--- config.mk ---
export PLATFORM = ihp-sg13g2
export DESIGN_NAME = tx_controller
export DESIGN_NICKNAME = d
export VERILOG_FILES = /design/src/rtl/uart_tx_pkg.sv /design/src/rtl/tx_frame_builder.sv /design/src/rtl/tx_controller.sv
export SDC_FILE = /design/constraint.sdc
export NUM_CORES = 1
export LEC_CHECK = 0
export ABC_AREA = 1
export BUFFER_PORTS_ARGS = -buffer_cell sg13g2_buf_4
export CORE_MARGIN = 17
export CORE_UTILIZATION = 53
export DETAILED_ROUTE_END_ITERATION = 8
export GPL_ROUTABILITY_DRIVEN = 0
export GPL_TIMING_DRIVEN = 0
export MAX_ROUTING_LAYER = Metal4
export PLACE_DENSITY = 0.75
export SLEW_MARGIN = 20
export SYNTH_ARGS = -nofsm -noshare
export SYNTH_HDL_FRONTEND = slang
export SYNTH_SLANG_ARGS = --single-unit
export TNS_END_PERCENT = 20
--- constraint.sdc ---
create_clock -name Clk -period 5.1 [get_ports Clk]
set_input_delay 0.51 -clock Clk [delete_from_list [all_inputs] [get_ports Clk]]
set_output_delay 0.51 -clock Clk [all_outputs]
set_load 0.01 [all_outputs]
--- src/rtl/uart_tx_pkg.sv ---
// uart_tx_pkg: shared widths, constants and FSM encoding for the UART transmit
// sequencing logic (tx_controller and tx_frame_builder).
package uart_tx_pkg;

  localparam int unsigned FRAME_W   = 11;
  localparam int unsigned K_W       = 19;
  localparam int unsigned BIT_CNT_W = 4;

  localparam logic [FRAME_W-1:0]   IDLE_FRAME = 11'h7FF;
  localparam logic [K_W-1:0]       K_MIN      = 19'd2;
  // Bit counter value when the 11th (final) shift fires.
  localparam logic [BIT_CNT_W-1:0] LAST_BIT   = 4'd10;

  typedef enum logic [2:0] {
    StInit,
    StIdle,
    StLoad,
    StShift,
    StDone
  } tx_state_e;

  // Bit times below K_MIN cannot be honoured by the counter, so clamp them.
  function automatic logic [K_W-1:0] eff_bit_time(input logic [K_W-1:0] k);
    return (k < K_MIN) ? K_MIN : k;
  endfunction

endpackage

--- src/rtl/tx_frame_builder.sv ---
// tx_frame_builder: combinational builder of the 11-bit UART frame
// (start bit, 7 or 8 data bits, optional parity, stop bits), LSB sent first.
// Ports:
//   data_in  in  8   byte to send (bit 7 ignored when eight=0)
//   eight    in  1   1 = 8 data bits, 0 = 7 data bits
//   pen      in  1   parity enable
//   ohel     in  1   1 = odd parity, 0 = even parity
//   frame    out 11  assembled frame; unused positions are stop-level 1s
module tx_frame_builder
  import uart_tx_pkg::*;
(
  input  logic [7:0]         data_in,
  input  logic               eight,
  input  logic               pen,
  input  logic               ohel,
  output logic [FRAME_W-1:0] frame
);

  logic [7:0] active_bits;
  logic       parity;

  // Masking bit 7 lets a single reduction cover both data widths.
  assign active_bits = eight ? data_in : {1'b0, data_in[6:0]};
  assign parity      = (^active_bits) ^ ohel;

  always_comb begin
    frame    = IDLE_FRAME;
    frame[0] = 1'b0;
    if (eight) begin
      frame[8:1] = data_in;
      if (pen) frame[9] = parity;
    end else begin
      frame[7:1] = data_in[6:0];
      if (pen) frame[8] = parity;
    end
  end

endmodule

--- src/rtl/tx_controller.sv ---
// tx_controller: sequencing FSM for the UART transmit shift register.
// Accepts a byte on write (IDLE only), loads the built frame, then issues one
// shift strobe per bit time for all 11 frame bits and pulses tx_done.
// Ports:
//   Clk        in  1   system clock, rising edge
//   Rst        in  1   asynchronous active-low reset
//   write      in  1   host write strobe, honoured only in IDLE
//   data_in    in  8   byte to transmit
//   eight      in  1   1 = 8 data bits, 0 = 7 data bits
//   pen        in  1   parity enable
//   ohel       in  1   1 = odd parity, 0 = even parity
//   k          in  19  bit time in Clk cycles (0 and 1 behave as 2)
//   ld         out 1   shift-register load strobe
//   sh_en      out 1   shift strobe, one per bit time
//   frame_out  out 11  parallel frame for the shift register
//   tx_rdy     out 1   high while a write will be accepted
//   tx_done    out 1   one-cycle pulse at frame completion
module tx_controller
  import uart_tx_pkg::*;
(
  input  logic               Clk,
  input  logic               Rst,
  input  logic               write,
  input  logic [7:0]         data_in,
  input  logic               eight,
  input  logic               pen,
  input  logic               ohel,
  input  logic [K_W-1:0]     k,
  output logic               ld,
  output logic               sh_en,
  output logic [FRAME_W-1:0] frame_out,
  output logic               tx_rdy,
  output logic               tx_done
);

  tx_state_e              state_q, state_d;
  logic [K_W-1:0]         baud_q, baud_d;
  logic [BIT_CNT_W-1:0]   bit_q, bit_d;
  logic [K_W-1:0]         k_eff;
  logic [FRAME_W-1:0]     frame_built;

  logic                   ld_q;
  logic                   sh_en_q;
  logic [FRAME_W-1:0]     frame_q;
  logic                   tx_rdy_q;
  logic                   tx_done_q;

  tx_frame_builder u_frame_builder (
    .data_in (data_in),
    .eight   (eight),
    .pen     (pen),
    .ohel    (ohel),
    .frame   (frame_built)
  );

  assign k_eff = eff_bit_time(k);

  always_comb begin
    state_d = state_q;
    baud_d  = baud_q;
    bit_d   = bit_q;
    unique case (state_q)
      StInit: state_d = StIdle;
      StIdle: if (write) state_d = StLoad;
      StLoad: begin
        state_d = StShift;
        baud_d  = '0;
        bit_d   = '0;
      end
      StShift: begin
        // >= rather than == so a shrunken k cannot strand the counter.
        if (baud_q >= k_eff - 19'd1) begin
          baud_d = '0;
          bit_d  = bit_q + 4'd1;
          if (bit_q == LAST_BIT) state_d = StDone;
        end else begin
          baud_d = baud_q + 19'd1;
        end
      end
      StDone:  state_d = StIdle;
      default: state_d = StInit;
    endcase
  end

  // Outputs are registered from the next state, so each one is a clean
  // decode of the state held in the following cycle. The frame is captured
  // only on the IDLE->LOAD transition, i.e. on the accepted write edge.
  always_ff @(posedge Clk or negedge Rst) begin
    if (!Rst) begin
      state_q   <= StInit;
      baud_q    <= '0;
      bit_q     <= '0;
      ld_q      <= 1'b1;
      frame_q   <= IDLE_FRAME;
      sh_en_q   <= 1'b0;
      tx_rdy_q  <= 1'b0;
      tx_done_q <= 1'b0;
    end else begin
      state_q   <= state_d;
      baud_q    <= baud_d;
      bit_q     <= bit_d;
      ld_q      <= (state_d == StInit) || (state_d == StLoad);
      frame_q   <= (state_d == StLoad) ? frame_built : IDLE_FRAME;
      sh_en_q   <= (state_d == StShift) && (baud_d == k_eff - 19'd1);
      tx_rdy_q  <= (state_d == StIdle);
      tx_done_q <= (state_d == StDone);
    end
  end

  assign ld        = ld_q;
  assign sh_en     = sh_en_q;
  assign frame_out = frame_q;
  assign tx_rdy    = tx_rdy_q;
  assign tx_done   = tx_done_q;

endmodule

==> key figures, run 1 <==
Drt
  – Wl on Metal2: 5590 µm
  – Metal3 Routed Length: 4590 µm
  – DRC: 0
  – WL final: 10800 µm
  – Via-to-Cell Ratio: 5.55
  – Drt pass-1 iters: 4
  – Iteration-0 DRC Markers: 193
  – Post-route ant nets: 0
  – Via count: 2826
  – Metal4 Routed Length: 599 µm
  – Drt wl/cell: 21.2 µm
  – DR top layer: Metal4

Floorplanning
  – Initial Util: 54.4%
  – Site row count: 26
  – Area of the die: 0.0181 mm²
  – Die width: 134 µm
  – I/O pins: 48
  – Well Taps: 0
  – Die H: 134 µm
  – Core Region: 0.00981 mm²

Logic synthesis
  – Gate Count Post-Synth: 440
  – Post-synthesis cell type count: 29
  – Avg Cell Area, Syn: 12.1 µm²
  – Ys flop type: dfrbpq_1
  – Seq/Total Area, Yosys: 35.8%
  – Most instantiated library cell after synthesis: nand2_1
  – Area contributors post-synth: dfrbpq_1, nand2_1, xnor2_1, nor2_1, inv_1
  – Post-Syn Area: 0.00534 mm²
  – Post-synth top cells: nand2_1, nor2_1, inv_1, dfrbpq_1, xnor2_1
  – Yosys top cell area share: 35.8%
  – Yosys reg bits: 39
  – Synthesis warning total: 1
  – Syn Nets: 473
  – Dominant cell type by area after synthesis: dfrbpq_1

STA
  – Final number of hold-violating endpoints: 0
  – RSZ-0062 raised after global routing: no
  – Fin crit share: 72.1%
  – Slew of the pin with the lowest slew margin: 297 ps
  – Max Clock Freq: 272 MHz
  – Max Transition Viols Final: 0
  – Minimum clock period after layout: 3680 ps
  – Max-slew headroom: 88.2%
  – Clock skew: 9.35 ps
  – Max-fanout violation count: 0
  – Worst hold slack: 334 ps
  – Finish-stage setup viols: 0
  – TNS Setup: 0 ps

GRT
  – Vias in the first global route: 2881
  – First-pass GRT wire length: 17700 µm
  – Total GRT Usage: 12.1%
  – Largest net degree at the start of global routing: 9
  – Initial antenna violation count: 0
  – Global route total overflow: 0

Power and ir drop
  – Pwr Density: 148 mW/mm²
  – Sw Ratio: 28.0%
  – Comb power frac: 30.7%
  – Flop pwr share: 54.6%
  – Switching Power: 0.258 mW
  – Clock share of power: 14.7%
  – Internal power: 0.664 mW
  – Maximum vdd drop: 2.70 mV
  – Leak Pwr: 249 nW

Clocking
  – H-tree depth: 3
  – CTS root buffer: buf_4
  – Hold Buf Count CTS: 0
  – # resized after CTS: 0
  – CTS clk-pin slew, worst paths: 40 ps
  – CTS max path bufs: 2
  – Clock Sinks: 39
  – Total CTS buffers: 9
  – CTS tree: built
  – Worst skew pair latency: 220 ps
  – # Post-CTS Setup Buffers: 0

Hold path
  – WHS Path Cells: 2
  – Worst hold path type: flip-flop to flip-flop
  – Hold path endpoint: bit_q[2]
  – Hold_sp: bit_q[2]

Status
  – Status: finished clean

Setup path
  – Critical Path Fanout Max: 8
  – R2R Path End: sh_en
  – R2R depth: 25
  – R2R Setup Slk: 2140 ps
  – Startpoint Class: input port
  – CP arrival: 3780 ps
  – Crit-path slowest cell: nand4_1
  – Critical Path Max Stage Delay: 260 ps
  – Reg2reg start: baud_q[1]
  – CP Capture Type: flip-flop
  – Required time worst endpoint: 5200 ps
  – Critical path type: input port to flip-flop

Place
  – I/O Buffers: 46
  – Post-DP HPWL: 8950 µm

Final layout
  – Antenna Cells: 0
  – Area Growth Syn to Fin: 16.8%
  – Fraction of layout cells with a size suffix above 1: 17.3%
  – # nets final: 543

Run
  – Max Cap Viol: 0
==> cell usage in the layout (no fill, tap or decap), types with 13 or more instances in the layout <==
cell type,Yosys,layout
buf_4,1,56
dfrbpq_1,39,39
buf_1,7,20
nor2_1,54,54
nand2_1,129,129
nand3_1,20,20
o21ai_1,13,13
inv_1,50,51
xnor2_1,29,29
a21oi_1,13,13
==> routing by layer <==
metal,vias to the layer above,track usage (%)
Metal5,-,-
Metal4,0,0.0785
Metal3,85,13.1
Metal2,1200,22.6
Metal1,1541,-
==> critical path, delay by kind of cell <==
family	cells	cell delay, ps
buffers and inverters	7	800
AND/OR/NAND/NOR	19	1940
AO/OA/AOI/OAI	3	370
XOR/XNOR	1	150
==> logic make-up (layout without fill, tap and decap cells) <==
family	Yosys count	count (layout)	share of synthesized area, %
DFF	39	39	35.8
other	1	1	0.136
buffers and inverters	66	135	7.75
AOI/OAI and AO/OA	35	35	6.42
xor gates and xnor gates	35	35	9.52
and+or+nand+nor	264	264	40.4
==> worst max path at each step <==
stage	startpoint	endpoint	slack [ps]	cells past startpoint
2_1_floorplan	k[9]	sh_en	2420	27
3_3_place_gp	k[9]	sh_en	1650	28
3_5_place_dp	k[9]	sh_en	1160	30
4_1_cts	k[9]	sh_en	1380	30
5_1_grt	k[5]	sh_en	1000	30
6_report	k[5]	sh_en	1420	30
==> metrics by stage <==
step                      worst slack [ps]  instances  util [%]  power, mW  instance area (µm²)
after floorplan                       2420        440         -      0.683                 5340
after global placement                1650        486      61.2      0.774                 6010
after detailed placement              1160        499      62.2      0.792                 6100
after CTS                             1380        509      63.6      0.927                 6240
after global routing                  1000        509      63.6      0.979                 6240
final                                 1420        509      63.6      0.922                 6240
==> power groups by stage <==
stage | clock (mW) | combinational (mW) | sequential, mW
finish | 0.136 | 0.283 | 0.503
global route | 0.150 | 0.322 | 0.507
CTS | 0.138 | 0.285 | 0.504
detailed placement | 0 | 0.282 | 0.510
global placement | 0 | 0.266 | 0.508
floorplan | 0 | 0.178 | 0.506
==> state kept, by name, summed over array words and instances (netlist names) <==
register,cells
tx_rdy,1
sh_en,1
bit_q,4
state_q,3
frame_out,10
ld,1
baud_q,19
==> area by class of cell <==
class,count,area (µm²)
multi-input cells,334,3010
flip-flops and latches,39,1910
plain buffers,10,98.0
repair buffers,59,762
clock inverters,1,5.44
clock buffers,9,131
tie cells,1,7.26
inverters,56,316
fillers,557,3580
Note: power is estimated with default switching activity, not from simulation.
==> run 2: changes to the inputs <==
- ABC_AREA: 1 -> 0
- PLACE_DENSITY: 0.75 -> 0.73
- clock period: 5.1 -> 3.7 ns (I/O delays scaled with it)
==> run 2 against run 1 <==
  * Power grew 12%
  * Critical path depth fell by 9
  * Clock-buffer cell count unchanged
  * Setup slack got worse by 1300 ps
  * Hold slack got worse by 55 ps
  * Synthesized cell count is 37% higher
  * Highest routed layer unchanged
==> key figures, run 2 <==
Status
  – Status: finished clean

Clocking
  – Worst skew pair latency: 230 ps
  – CTS max path bufs: 2
  – CTS root buffer: buf_4
  – CTS clk-pin slew, worst paths: 40 ps
  – Hold Buf Count CTS: 0
  – Total CTS buffers: 9
  – CTS tree: built
  – Clock Sinks: 39
  – H-tree depth: 3

Setup path
  – R2R Setup Slk: 560 ps
  – CP Capture Type: flip-flop
  – Crit-path slowest cell: nor4_2
  – CP delay by family, top: simple AND/OR/NAND/NOR gates
  – CP bufs+invs: 8
  – Critical path type: input port to flip-flop
  – Required time worst endpoint: 3790 ps
  – Most used cell, CP: buf_1
  – Critical Path Max Stage Delay: 240 ps
  – Cells along the critical path: buf_4 > buf_1 > or4_1 > buf_4 > nor4_2 > buf_2 > buf_1 > a21oi_1 > nor4_1 > a221oi_1 > a21oi_1 > a22oi_1 > buf_8 > buf_2 > nand2_2 > buf_1 > a221oi_1 > a22oi_1 > and4_1 > nand4_1 > nor4_2
  – Startpoint Class: input port
  – Critical Path Fanout Max: 8
  – CP arrival: 3650 ps

Floorplanning
  – Well Taps: 0
  – Initial Util: 55.9%
  – Core Region: 0.0134 mm²
  – Die H: 153 µm
  – Area of the die: 0.0234 mm²
  – I/O pins: 48
  – Site row count: 30
  – Die width: 153 µm

Logic synthesis
  – Yosys reg bits: 39
  – Syn Nets: 635
  – Ys flop type: dfrbpq_1
  – Post-synthesis cell type count: 38
  – Area contributors post-synth: dfrbpq_1, a21oi_1, nand2_1, o21ai_1, nor2_1
  – Seq/Total Area, Yosys: 25.4%
  – Most instantiated library cell after synthesis: a21oi_1
  – Avg Cell Area, Syn: 12.5 µm²
  – Dominant cell type by area after synthesis: dfrbpq_1
  – Post-Syn Area: 0.00751 mm²
  – Gate Count Post-Synth: 602
  – Synthesis warning total: 1
  – Yosys top cell area share: 25.4%
  – Post-synth top cells: a21oi_1, inv_1, nand2_1, nor2_1, o21ai_1

Drt
  – DRC: 0
  – Drt pass-1 iters: 5
  – Via-to-Cell Ratio: 7.04
  – Via count: 4853
  – WL final: 19000 µm
  – Post-route ant nets: 0
  – Iteration-0 DRC Markers: 436
  – Drt wl/cell: 27.6 µm

Power and ir drop
  – Internal power: 0.779 mW
  – Clock share of power: 18.3%
  – Leak Pwr: 343 nW
  – Switching Power: 0.253 mW
  – Sw Ratio: 24.5%
  – Comb power frac: 24.0%
  – Pwr Density: 122 mW/mm²
  – Flop pwr share: 57.7%
  – Maximum vdd drop: 1.83 mV

STA
  – Max Clock Freq: 281 MHz
  – Max-slew headroom: 82.8%
  – Final number of hold-violating endpoints: 0
  – Max Transition Viols Final: 0
  – TNS Setup: 0 ps
  – Finish-stage setup viols: 0
  – Fin crit share: 96.2%
  – Clock skew: 8.58 ps
  – Max-fanout violation count: 0
  – Minimum clock period after layout: 3560 ps
  – Slew of the pin with the lowest slew margin: 431 ps

GRT
  – Vias in the first global route: 4543
  – Total GRT Usage: 15.3%
  – Global route total overflow: 0
  – Largest net degree at the start of global routing: 9
  – Initial antenna violation count: 0
  – First-pass GRT wire length: 29800 µm

Final layout
  – Most common cell after layout, fill and taps aside: buf_1
  – Fraction of layout cells with a size suffix above 1: 12.8%
  – Max reg flops: 19
  – Area Growth Syn to Fin: 12.8%
  – # nets final: 723
  – Antenna Cells: 0
  – Finished Core Util: 63.0%
  – Final instance area: 0.00848 mm²
  – Fillers: 763
  – Commonest non-fill, non-tap cells in the layout: buf_1, a21oi_1, inv_1, nand2_1, buf_4
  – Reg with most FFs: baud_q

Place
  – Post-DP HPWL: 15600 µm
  – I/O Buffers: 35
  – Placed cell areas: 0.00828 mm²

Run
  – Max Cap Viol: 0

Hold path
  – Worst hold path type: input port to flip-flop
run 2: final cells by class:
cell class | count | area [µm²] | share of cell area [%]
Clock inverter | 1 | 5.44 | 0.0642
Inverter | 53 | 288 | 3.40
Timing Repair Buffer | 77 | 827 | 9.76
Clock buffer | 9 | 131 | 1.54
Sequential cell | 39 | 1910 | 22.5
Buffer | 47 | 510 | 6.01
Multi-Input combinational cell | 462 | 4800 | 56.6
Tie cell | 1 | 7.26 | 0.0856
run 2: repair_timing:
item | 4_1_cts | 5_1_grt
setup buffers | 0 | 6
gates resized for setup | 0 | 4
hold endpoints to repair | 0 | 0
endpoints found under the setup margin | 0 | 5
run 2: path summary, 6_finish.rpt:
path	startpoint	to	cells after the start
min	data_in[1]	frame_out[2]	2
max in group asynchronous	Rst	baud_q[5]	4
min reg2reg	state_q[1]	tx_rdy	1
min in group asynchronous	Rst	baud_q[16]	2
max reg2reg	baud_q[10]	sh_en	17
max	k[1]	sh_en	21
run 2: through the flow:
| step | std cells | hold slack (ps) | power, mW | worst slack, ps |
|---|---|---|---|---|
| after floorplan | 602 | 271 | 0.764 | 1020 |
| after global placement | 637 | 294 | 0.827 | 245 |
| after detailed placement | 673 | 296 | 0.843 | -242 |
| after CTS | 683 | 268 | 1.03 | 1.40 |
| after global routing | 689 | 252 | 1.08 | -4.16 |
| final | 689 | 279 | 1.03 | 139 |
run 2: power groups by stage:
stage               Combinational (mW)  Sequential (mW)  Clock (mW)
finish                           0.248            0.596       0.189
global route                     0.270            0.596       0.212
CTS                              0.242            0.595       0.193
detailed placement               0.240            0.603           0
global placement                 0.225            0.602           0
floorplan                        0.163            0.601           0
run 2: worst reg2reg max path: stages, from the launching register on:
cell,delay [ps]
dfrbpq_1,170
buf_1,90
buf_1,190
xor2_1,200
and4_1,190
a221oi_1,50
or4_1,220
a221oi_1,260
or4_1,220
buf_8,80
buf_2,140
nand2_2,80
buf_1,210
a22oi_1,120
nand4_1,180
nor4_2,190
nand4_1,240
nor4_2,180
run 2: logic make-up (layout without fill, tap and decap cells):
group	count (synthesis)	in the layout	share of synthesized area, %
flip-flops	39	39	25.4
other	1	1	0.0966
multiplexers	10	10	2.46
buffers and inverters	100	187	10.6
AND/OR/NAND/NOR	269	269	34.7
AO/OA/AOI/OAI	156	156	21.5
XOR/XNOR	27	27	5.22
run 2: per-layer routing:
metal | wire length (µm) | global-route usage, % | vias up
Metal2 | 9130 | 27.9 | 2250
Metal4 | 1550 | 0.311 | 0
Metal5 | 0 | - | -
Metal1 | - | - | 2333
Metal3 | 8370 | 17.0 | 270
==> run 3: changes to the inputs <==
--- a/config.mk
+++ b/config.mk
@@ -15,3 +15,3 @@
 export MAX_ROUTING_LAYER = Metal4
-export PLACE_DENSITY = 0.73
+export PLACE_DENSITY = 0.75
 export SLEW_MARGIN = 20
==> constraint.sdc (replaced) <==
create_clock -name Clk -period 3.7 [get_ports Clk]
set_input_delay 0.74 -clock Clk [delete_from_list [all_inputs] [get_ports Clk]]
set_output_delay 0.74 -clock Clk [all_outputs]
set_load 0.01 [all_outputs]
==> run 3 against run 2 <==
  * Combinational power barely moved
  * Cell area rose by 0.86%
  * Power rose by 1.5%
  * Sequential power barely moved
  * Largest power group unchanged
  * First-iteration DRC count rose by 7.3%
  * Critical path depth fell by 1
  * Clock skew rose by 4.8 ps
  * Largest cell class unchanged
  * Wire length rose by 1.3%
  * Utilization rose by 0.54 points
  * Register-to-register slack improved by 190 ps
==> key figures, run 3 (same netlist as run 2, synthesis figures left out) <==
Setup path
  – Worst Setup SP: k[1]
  – CP Capture Type: flip-flop
  – R2R Setup Slk: 750 ps
  – Required time worst endpoint: 3770 ps
  – Crit-path slowest cell: or4_2
  – CP Capture Point: sh_en
  – R2R Path End: sh_en
  – R2R depth: 17
  – Startpoint Class: input port
  – Critical Path Max Stage Delay: 280 ps
  – Critical Path Fanout Max: 8
  – CP arrival: 3640 ps
  – Reg2reg start: baud_q[10]
  – Critical path type: input port to flip-flop
  – Cells along the critical path: buf_4 > buf_2 > or4_1 > buf_4 > nor3_1 > nand2_1 > a221oi_1 > or2_1 > o21ai_1 > or4_2 > nand2_1 > buf_2 > buf_4 > buf_8 > buf_2 > a22oi_1 > a22oi_1 > and4_1 > nand4_1 > nor4_2

Final layout
  – Area taken by multi-input logic gates: 0.00482 mm²
  – Area Growth Syn to Fin: 13.8%
  – Commonest non-fill, non-tap cells in the layout: buf_1, a21oi_1, inv_1, nand2_1, buf_4
  – Fillers: 748
  – Reg with most FFs: baud_q
  – Most common cell after layout, fill and taps aside: buf_1
  – # nets final: 726
  – Antenna Cells: 0
  – Final instance area: 0.00855 mm²
  – Max reg flops: 19
  – Fraction of layout cells with a size suffix above 1: 14.0%
  – Sequential Area: 0.00191 mm²

Drt
  – Via-to-Cell Ratio: 7.11
  – WL final: 19300 µm
  – Drt pass-1 iters: 7
  – Iteration-0 DRC Markers: 468
  – DRC: 0
  – Via count: 4917
  – Post-route ant nets: 0
  – Drt wl/cell: 27.9 µm

Floorplanning
  – I/O pins: 48
  – Die width: 153 µm
  – Die H: 153 µm
  – Well Taps: 0
  – Initial Util: 55.9%
  – Site row count: 30
  – Area of the die: 0.0234 mm²
  – Core Region: 0.0134 mm²

Power and ir drop
  – Maximum vdd drop: 3.08 mV
  – Leak Pwr: 344 nW
  – Pwr Density: 123 mW/mm²

Clocking
  – CTS root buffer: buf_4
  – Worst skew pair latency: 230 ps
  – Hold Buf Count CTS: 0
  – Clock Sinks: 39
  – CTS max path bufs: 2
  – H-tree depth: 3
  – CTS tree: built
  – CTS clk-pin slew, worst paths: 40 ps
  – Total CTS buffers: 9

Place
  – I/O Buffers: 35
  – Placed cell areas: 0.00828 mm²
  – Pre-CTS setup slack: -644 ps
  – Post-DP HPWL: 15500 µm

STA
  – Final number of hold-violating endpoints: 0
  – Max-slew headroom: 81.2%
  – PnR worst setup slack: 137 ps
  – TNS Setup: 0 ps
  – Slew of the pin with the lowest slew margin: 472 ps
  – Minimum clock period after layout: 3560 ps
  – Finish-stage setup viols: 0
  – Clock skew: 13.3 ps
  – Fin crit share: 96.3%
  – Max Transition Viols Final: 0
  – Max Clock Freq: 281 MHz
  – Max-fanout violation count: 0

Status
  – Status: finished clean

GRT
  – Initial antenna violation count: 0
  – Global route total overflow: 0
  – Vias in the first global route: 4576
  – Total GRT Usage: 15.1%
  – First-pass GRT wire length: 29700 µm
  – Largest net degree at the start of global routing: 9

Run
  – Max Cap Viol: 0

Hold path
  – Worst hold path type: flip-flop to flip-flop
run 3: per-layer routing:
layer / up-vias / wire (µm) / global-route usage (%)
Metal2: 2295 / 9160 / 27.5
Metal1: 2333 / - / -
Metal4: 0 / 1620 / 0.505
Metal3: 289 / 8500 / 16.9
Metal5: - / 0 / -
run 3: critical path, delay by kind of cell:
family,cells,cell delay [ps]
simple gates,9,1570
compound gates,4,570
buf+inv,7,760
run 3: layout make-up:
type                    count  area share (%)
inverters                  53            3.37
plain buffers              47            5.96
flip-flops and latches     39            22.3
clock inverters             1          0.0637
tie cells                   1          0.0849
repair buffers             80            10.3
clock buffers               9            1.53
multi-input cells         462            56.3
run 3: how the worst min path moves through the flow:
stage,start,to,slack [ps],cells past startpoint
after CTS,state_q[1],tx_rdy,310,1
after floorplan,state_q[1],tx_rdy,270,1
after global routing,state_q[1],tx_rdy,340,1
after global placement,state_q[1],tx_rdy,290,1
final,state_q[1],tx_rdy,320,1
after detailed placement,state_q[1],tx_rdy,290,1
run 3: metrics by stage:
step | power, mW | cells | hold slack (ps) | utilization, %
after global routing | 1.09 | 692 | 337 | 63.6
after global placement | 0.826 | 637 | 291 | 59.7
final | 1.05 | 692 | 317 | 63.6
after floorplan | 0.764 | 602 | 271 | -
after detailed placement | 0.842 | 673 | 294 | 61.6
after CTS | 1.04 | 686 | 310 | 63.0
run 3: what timing repair did:
action,4_1_cts,5_1_grt
setup buffers,3,6
setup endpoints to repair,9,9
gates cloned,0,0
pin swaps,3,7
gates resized for setup,5,8
run 3: report_power, final:
group	internal (mW)	switching [mW]	total (mW)
sequential	0.590	0.00423	0.594
clock	0.0904	0.112	0.202
combinational	0.0995	0.151	0.251
